===== src/rtl/cva5_fifo_occ.sv =====
// Parametrised FIFO with occupancy count, programmable almost-full, synchronous flush
// and sticky overflow/underflow error flags. Depth may be any integer in 1..64.
module cva5_fifo_occ #(
  parameter int DATA_WIDTH   = 32,
  parameter int FIFO_DEPTH   = 4,
  parameter int AF_THRESHOLD = FIFO_DEPTH - 1,
  localparam int CW          = $clog2(FIFO_DEPTH + 1)
) (
  input  logic                  clk,
  input  logic                  rst,
  input  logic                  flush,
  input  logic                  push,
  input  logic [DATA_WIDTH-1:0] data_in,
  input  logic                  pop,
  output logic [DATA_WIDTH-1:0] data_out,
  output logic                  valid,
  output logic                  full,
  output logic                  almost_full,
  output logic [CW-1:0]         count,
  output logic                  overflow_err,
  output logic                  underflow_err,
  input  logic                  clear_err
);

  localparam int PW = (FIFO_DEPTH > 1) ? $clog2(FIFO_DEPTH) : 1;
  localparam logic [PW-1:0] LAST_PTR = PW'(FIFO_DEPTH - 1);
  localparam logic [CW-1:0] DEPTH_C  = CW'(FIFO_DEPTH);
  localparam logic [CW-1:0] AF_C     = CW'(AF_THRESHOLD);

  logic [DATA_WIDTH-1:0] mem_q [FIFO_DEPTH];
  logic [DATA_WIDTH-1:0] mem_d [FIFO_DEPTH];
  logic [PW-1:0]         wr_ptr_q, wr_ptr_d;
  logic [PW-1:0]         rd_ptr_q, rd_ptr_d;
  logic [CW-1:0]         count_q, count_d;
  logic                  overflow_q, overflow_d;
  logic                  underflow_q, underflow_d;
  logic                  push_ok, pop_ok;

  // Binary wrap at FIFO_DEPTH-1; with a single entry this always yields 0.
  function automatic logic [PW-1:0] ptr_inc(input logic [PW-1:0] p);
    return (p == LAST_PTR) ? '0 : p + 1'b1;
  endfunction

  assign valid         = (count_q != '0);
  assign full          = (count_q == DEPTH_C);
  assign almost_full   = (count_q >= AF_C);
  assign count         = count_q;
  assign data_out      = mem_q[rd_ptr_q];
  assign overflow_err  = overflow_q;
  assign underflow_err = underflow_q;

  always_comb begin
    pop_ok  = pop & valid;
    // A pop in the same cycle frees the slot of a full FIFO.
    push_ok = push & (~full | pop_ok);

    mem_d       = mem_q;
    wr_ptr_d    = wr_ptr_q;
    rd_ptr_d    = rd_ptr_q;
    count_d     = count_q;
    // Legality is judged on the request itself, independent of flush; set beats clear.
    overflow_d  = (overflow_q & ~clear_err) | (push & ~push_ok);
    underflow_d = (underflow_q & ~clear_err) | (pop & ~pop_ok);

    if (flush) begin
      wr_ptr_d = '0;
      rd_ptr_d = '0;
      count_d  = '0;
    end else begin
      if (push_ok) begin
        mem_d[wr_ptr_q] = data_in;
        wr_ptr_d        = ptr_inc(wr_ptr_q);
      end
      if (pop_ok) rd_ptr_d = ptr_inc(rd_ptr_q);
      case ({push_ok, pop_ok})
        2'b10:   count_d = count_q + 1'b1;
        2'b01:   count_d = count_q - 1'b1;
        default: count_d = count_q;
      endcase
    end
  end

  always_ff @(posedge clk) begin
    if (rst) begin
      wr_ptr_q    <= '0;
      rd_ptr_q    <= '0;
      count_q     <= '0;
      overflow_q  <= 1'b0;
      underflow_q <= 1'b0;
    end else begin
      wr_ptr_q    <= wr_ptr_d;
      rd_ptr_q    <= rd_ptr_d;
      count_q     <= count_d;
      overflow_q  <= overflow_d;
      underflow_q <= underflow_d;
    end
  end

  // Storage is deliberately left out of reset.
  always_ff @(posedge clk) begin
    mem_q <= mem_d;
  end

endmodule


===== config.mk =====
export PLATFORM = ihp-sg13g2
export DESIGN_NAME = cva5_fifo_occ
export DESIGN_NICKNAME = d
export VERILOG_FILES = /design/src/rtl/cva5_fifo_occ.sv
export SDC_FILE = /design/constraint.sdc
export NUM_CORES = 1
export LEC_CHECK = 0
export ABC_CLOCK_PERIOD_IN_PS = 1950
export BUFFER_PORTS_ARGS = -buffer_cell sg13g2_buf_2
export CORE_MARGIN = 24
export CORE_UTILIZATION = 57
export CTS_CLUSTER_DIAMETER = 100
export CTS_CLUSTER_SIZE = 7
export DETAILED_ROUTE_END_ITERATION = 10
export PLACE_DENSITY = 0.84
export SLEW_MARGIN = 20
export SYNTH_ARGS = -nofsm -noshare
export SYNTH_HDL_FRONTEND = slang
export SYNTH_SLANG_ARGS = --single-unit
export TNS_END_PERCENT = 50

===== constraint.sdc =====
create_clock -name clk -period 1.95 [get_ports clk]
set_input_delay 0.585 -clock clk [delete_from_list [all_inputs] [get_ports clk]]
set_output_delay 0.585 -clock clk [all_outputs]
set_load 0.01 [all_outputs]

==> reports/metrics.yaml, run 1 <==
logic_synthesis:
  synth_comb_area_leader: "multiplexers"
  ys_seq_area_frac: 0.600
  yosys.area_share.simple: 0.0284
  synth_cells: 383
  ys_types: 29
  synthXorXnorAreaFrac: 0.00519
  yosysWarnings: 1
  synth_compound_gate_area_share: 0.00890
  ys_ff_latch: 137
  netlist_area_um2: 11200
  yosys-mux-area-fraction: 0.320
  avgSynthCellArea_um2: 29.2
finish:
  fill_cells: 709
  layout_common_cells: "dfrbpq_1 (137), tiehi (137), mux2_1 (127)"
  num_antenna_cells: 0
  syn_to_final_growth_pct: 28.4
  final_area_um2: 14400
  stdcell_count: 656
  drive_gt1_frac: 0.224
  fin_nets: 687
sta:
  fmaxAchievable_mhz: 532
  grt_setup_unrepaired: "yes"
  post-route-period-util: 0.964
  tightest_slew_ps: 600
  finalHoldViolCount: 0
  period_needed_ps: 1880
  drv_fanout: 1
  worst_slack_ps: 70.0
  setup_viol: 0
  slew_headroom: 0.761
  fin_skew_ps: 6.87
  final_max_slew_viol_count: 0
power_and_ir_drop:
  switching_power_uw: 1380
  power.leakage_uw: 0.411
  p_clk_frac: 0.407
  seq_power_share: 0.522
  comb_power_share: 0.071
  ir_worst_vdd_mv: 3.94
  swShare: 0.163
  p_int_uw: 7110
  pwr_density_cell_nw_per_um2: 590
floorplan:
  tapCellCount: 0
  rows: 36
  die-area_um2: 35400
  die_h_um: 188
  die_x_um: 188
  initial_core_util: 0.589
  coreArea_um2: 19000
  ios: 78
outcome:
  status: "complete, but fails checks"
  violations: "fanout limit"
drt:
  metal3_length_um: 8410
  vias: 3686
  avgViaCountPerCell: 5.62
  wl_metal4_um: 154
  drt_pass1_iterations: 4
  wl_um: 19300
  wl_per_cell_um: 29.4
  wl_metal2_um: 10700
  drc_errors: 0
  antenna_left: 0
  drt-initial-drc-count: 135
setup_path:
  critPathTopFamily: "buffers and inverters"
  crit_path_start_kind: "flip-flop"
  endpoint_kind: "output port"
  crit_slowest_cell: "mux4_1"
  path_buf_inv: 3
  slowest_delay_ps: 270
  worstPathCellList: "buf_2 -> buf_4 -> mux4_1 -> buf_2"
  crit_fanout: 8
  cp.required_ps: 1360
  crit_top_cell: "buf_2"
  arrival_ps: 1290
  worstSetupPathType: "reg -> out"
clocking:
  holdBufCountCts: 0
  cts_root_buf: "buf_8"
  clkTransAtPathRegs_ps: 30
  cts_setup_buffers: 0
  cts_tree: "done"
  insertion_delay_ps: 360
  clock_sinks: 137
  cts_buffers: 49
  cts_max_path_buffers: 3
  cts_htree_levels: 5
grt:
  overflow: 0
  grtUsageTotal: 0.0744
  grt_pass1_wl_um: 30100
  grt_pass1_vias: 4251
  antenna_found_initial: 0
  grt_start_max_net_pins: 17
placed_design:
  dp.final_hpwl_um: 13900
  dpl_cell_area_um2: 12800
  pre_cts_slack_ps: -6.74
  placement.io_buffers: 77
  place_congestion: 0.521
  dp_cells: 598
hold_path:
  hold_class: "reg -> reg"
job:
  drv_cap: 0
path summary, 6_finish.rpt:
path / start / end / slack, ps / depth (start not counted)
setup / recovery: rd_ptr_q[0] / data_out[30] / 70 / 4
hold / removal: mem_q[31] / mem_q[31] / 320 / 1
setup reg to reg: count[1] / mem_q[71] / 320 / 5
hold reg to reg: mem_q[31] / mem_q[31] / 320 / 1
through the flow:
stage | total power (µW) | setup TNS, ps | util | hold WS [ps]
floorplan | 4820 | 0 | - | 299
CTS | 8530 | 0 | 0.756 | 319
detailed placement | 5060 | -6.74 | 0.674 | 310
global route | 8740 | -19.8 | 0.756 | 325
finish | 8490 | 0 | 0.756 | 315
global placement | 5030 | 0 | 0.674 | 308
routing by layer:
metal | up-vias | share of wire | GRT usage
Metal5 | - | 0 | 0
Metal1 | 1958 | - | -
Metal3 | 29 | 0.44 | 0.118
Metal2 | 1699 | 0.56 | 0.187
Metal4 | 0 | 0.0080 | 0.000373
Yosys cell counts (all sizes together):
library cell / number / area [µm²]
nand3b: 1 / 12.7
or2: 3 / 29.0
nor2: 12 / 87.1
nor4: 2 / 32.7
dfrbpq: 137 / 6710
xnor2: 1 / 14.5
tiehi: 1 / 7.26
buf: 31 / 396
or3: 1 / 14.5
a21o: 1 / 12.7
a22oi: 3 / 32.5
nand2: 2 / 14.5
mux4: 32 / 1220
a21oi: 3 / 27.2
nor2b: 5 / 45.4
nand2b: 2 / 18.1
o21ai: 3 / 27.2
mux2: 130 / 2360
nand4: 5 / 54.4
inv: 4 / 21.8
nand3: 1 / 9.07
xor2: 3 / 43.5
area by class of cell:
class	instances	area (µm²)	area share
flip-flops and latches	137	6710	0.467
multi-input cells	210	4060	0.282
clock buffers	49	1500	0.105
repair buffers	110	1040	0.0721
tie cells	137	994	0.0692
clock inverters	9	49.0	0.00341
inverters	4	21.8	0.00151
flip-flops by register name, indices dropped and copies added (netlist names):
name and cells:
count 3, mem_q 128, underflow_err 1, wr_ptr_q 2, overflow_err 1, rd_ptr_q 2
power by group through the flow:
stage          combinational [µW]  sequential [µW]  clock (µW)
6_report                      601             4430        3460
3_3_place_gp                  582             4440           0
2_1_floorplan                 416             4400           0
3_5_place_dp                  599             4460           0
4_1_cts                       609             4440        3480
5_1_grt                       659             4460        3620
repair_timing:
item / 4_1_cts / 5_1_grt
setup endpoints to repair: 8 / 5
endpoints found under the hold margin: 0 / 0
gates resized for setup: 1 / 0
cells by family after synthesis:
family,count (synthesis)
AOI/OAI and AO/OA,10
xor gates and xnor gates,4
muxes,162
other,1
buffers and inverters,35
and+or+nand+nor,34
DFF,137
worst reg2reg max path: cells and delay by family, from the launching register on:
kind	cells	stage delay [ps]
buf+inv	1	290
flops	1	250
mux	1	180
simple gates	3	800
(Power assumes the default switching activity.)
==> run 2: changes to the inputs <==
Settings changed: BUFFER_PORTS_ARGS -buffer_cell sg13g2_buf_2 to default, CORE_UTILIZATION 57 to 61, DONT_BUFFER_PORTS from default to 1.
==> run 2 against run 1 <==
The run still ends with fanout limit unresolved. Non-clock buffer count is 75 lower. Via count is 8.2% lower. Clock-buffer cell count stayed put. Wire length is 6.4% lower. Global-route usage is 0.083 points lower. Critical path type unchanged. Critical endpoint is now data_out[31]. Highest routed layer unchanged.
==> reports/metrics.yaml, run 2 (synthesized netlist as in run 1, its figures left out) <==
floorplan:
  die_h_um: 183  # -2.5%
  die_x_um: 183  # -2.5%
  die-area_um2: 33700  # -4.9%
  ios: 78  # unchanged
  rows: 35  # -2.8%
  tapCellCount: 0  # unchanged
  initial_core_util: 0.625  # +0.0362
  coreArea_um2: 17900  # -5.8%
setup_path:
  endpoint_kind: "output port"
  crit_fanout: 8  # unchanged
  crit_top_cell: "buf_8"
  slowest_delay_ps: 280  # about the same
  worstPathCellList: "buf_8 -> buf_8 -> mux4_1"
  crit_slowest_cell: "dfrbpq_2"
  worstSetupPathType: "reg -> out"
  r2r_slack_ps: 320  # about the same
  cp.required_ps: 1360  # about the same
  crit_path_start_kind: "flip-flop"
  arrival_ps: 1240  # -50 ps
  r2r_start: "count[0]"
  rr_worst_depth: 5  # unchanged
  r2r-end: "mem_q[11]"
hold_path:
  hold-path-cell-count: 1  # unchanged
  min_to: "overflow_err"
  min_from: "rst"
  hold_class: "in -> reg"
drt:
  drt_pass1_iterations: 4  # unchanged
  wl_um: 18100  # -6.4%
  drt-initial-drc-count: 184  # +36%
  wl_per_cell_um: 31.1  # +5.7%
  avgViaCountPerCell: 5.82  # +3.6%
  drc_errors: 0  # unchanged
  antenna_left: 0  # unchanged
  vias: 3383  # -8.2%
power_and_ir_drop:
  power.leakage_uw: 0.391  # -4.8%
  ir_worst_vdd_mv: 3.66  # -7.2%
  pwr_density_cell_nw_per_um2: 530  # -10%
finish:
  largest_reg_flops: 128  # unchanged
  num_antenna_cells: 0  # unchanged
  syn_to_final_growth_pct: 16.6
  layout_common_cells: "tiehi (137), dfrbpq_1 (135), mux2_1 (127)"
  layout_commonest_cell: "tiehi"
  drive_gt1_frac: 0.131  # -0.0933
  fin_nets: 612  # -11%
  fill_cells: 720  # +1.6%
  regMostFlops: "mem_q"
job:
  drv_cap: 0  # unchanged
outcome:
  status: "complete, but fails checks"
  violations: "fanout limit"
sta:
  drv_fanout: 1  # unchanged
  fin_skew_ps: 9.98  # +3.11 ps
  post-route-period-util: 0.933  # -0.0307
  slew_headroom: 0.722  # -0.0385
  fin_hold_ws_ps: 217  # -98.9 ps
  period_needed_ps: 1820  # -59.8 ps
  tightest_slew_ps: 697  # +96.5 ps
  setup_viol: 0  # unchanged
  finalSetupTns_ps: 0  # unchanged
  final_max_slew_viol_count: 0  # unchanged
  finalHoldViolCount: 0  # unchanged
  grt_setup_unrepaired: "no"
  fmaxAchievable_mhz: 549  # +3.3%
clocking:
  cts_tree: "done"
  insertion_delay_ps: 430  # +70 ps
  holdBufCountCts: 0  # unchanged
  cts_buffers: 49  # unchanged
  cts_htree_levels: 5  # unchanged
  ctsResizeCount: 4  # +3
  cts_max_path_buffers: 3  # unchanged
  clock_sinks: 137  # unchanged
  cts_setup_buffers: 0  # unchanged
  cts_root_buf: "buf_4"
  clkTransAtPathRegs_ps: 40  # about the same
grt:
  grt_pass1_wl_um: 27900  # -7.5%
  grtUsageTotal: 0.0736  # -0.000830
  grt_start_max_net_pins: 17  # unchanged
  grtUsagemetal3: 0.118  # +0.000636
  top_usage_layer: "Metal2"
  use_metal2: 0.183  # -0.00426
  grtUsagemetal4: 0  # -0.000373
  overflow: 0  # unchanged
  grt_pass1_vias: 3850  # -9.4%
  antenna_found_initial: 0  # unchanged
placed_design:
  placement.io_buffers: 0  # -100%
  dp.final_hpwl_um: 13600  # -2.1%
  place_congestion: 0.517  # -0.75%
-- run 2: cell types whose count changed in the layout (fill, tap and decap cells not counted) --
| cell | change |
|---|---|
| buf_2 | -73 |
| buf_4 | +33 |
| buf_8 | -17 |
| buf_16 | -16 |
| buf_1 | -2 |
| dfrbpq_1 | -2 |
| dfrbpq_2 | +2 |
-- run 2: how the worst max path moves through the flow --
stage                      from           end  slack (ps)  depth (start not counted)
finish              rd_ptr_q[0]  data_out[31]         130                          3
global route        rd_ptr_q[0]  data_out[31]          60                          3
CTS                 rd_ptr_q[1]  data_out[22]          20                          3
detailed placement          pop     mem_q[31]          10                          5
global placement            pop     mem_q[28]          50                          5
floorplan           rd_ptr_q[0]   data_out[0]         330                          3
-- run 2: per-layer routing --
layer | share of wire | wire (µm)
Metal4 | 0.0081 | 146
Metal3 | 0.45 | 8090
Metal5 | 0 | 0
Metal2 | 0.54 | 9810
-- run 2: final cells by class --
cell class / instances / area [µm²] / area share
multi-input cells: 210 / 4060 / 0.311
inverters: 4 / 21.8 / 0.00167
clock buffers: 49 / 856 / 0.0656
flip-flops and latches: 137 / 6720 / 0.514
clock inverters: 9 / 49.0 / 0.00375
tie cells: 137 / 994 / 0.0762
repair buffers: 35 / 359 / 0.0275
-- run 2: worst max-delay path: cells and delay by family, from the launching register on --
family,cells,cell delay [ps]
DFF,1,280
muxes,1,270
buffers and inverters,2,270
-- run 2: power by group --
| part | internal (µW) | switching [µW] |
|---|---|---|
| Combinational | 294 | 177 |
| Clock | 1230 | 804 |
| Sequential | 4280 | 129 |
| Total | 5810 | 1110 |
-- run 2: metrics by stage --
stage                     power [µW]  utilization  std cells  cell area [µm²]  setup slack (ps)
after floorplan                 4820            -        519            12200               331
after global placement          4900        0.678        523            12100              45.4
after detailed placement        4930        0.678        523            12100              11.0
after CTS                       6950        0.729        581            13100              22.1
after global routing            7160        0.729        581            13100              59.8
final                           6920        0.729        581            13100               130
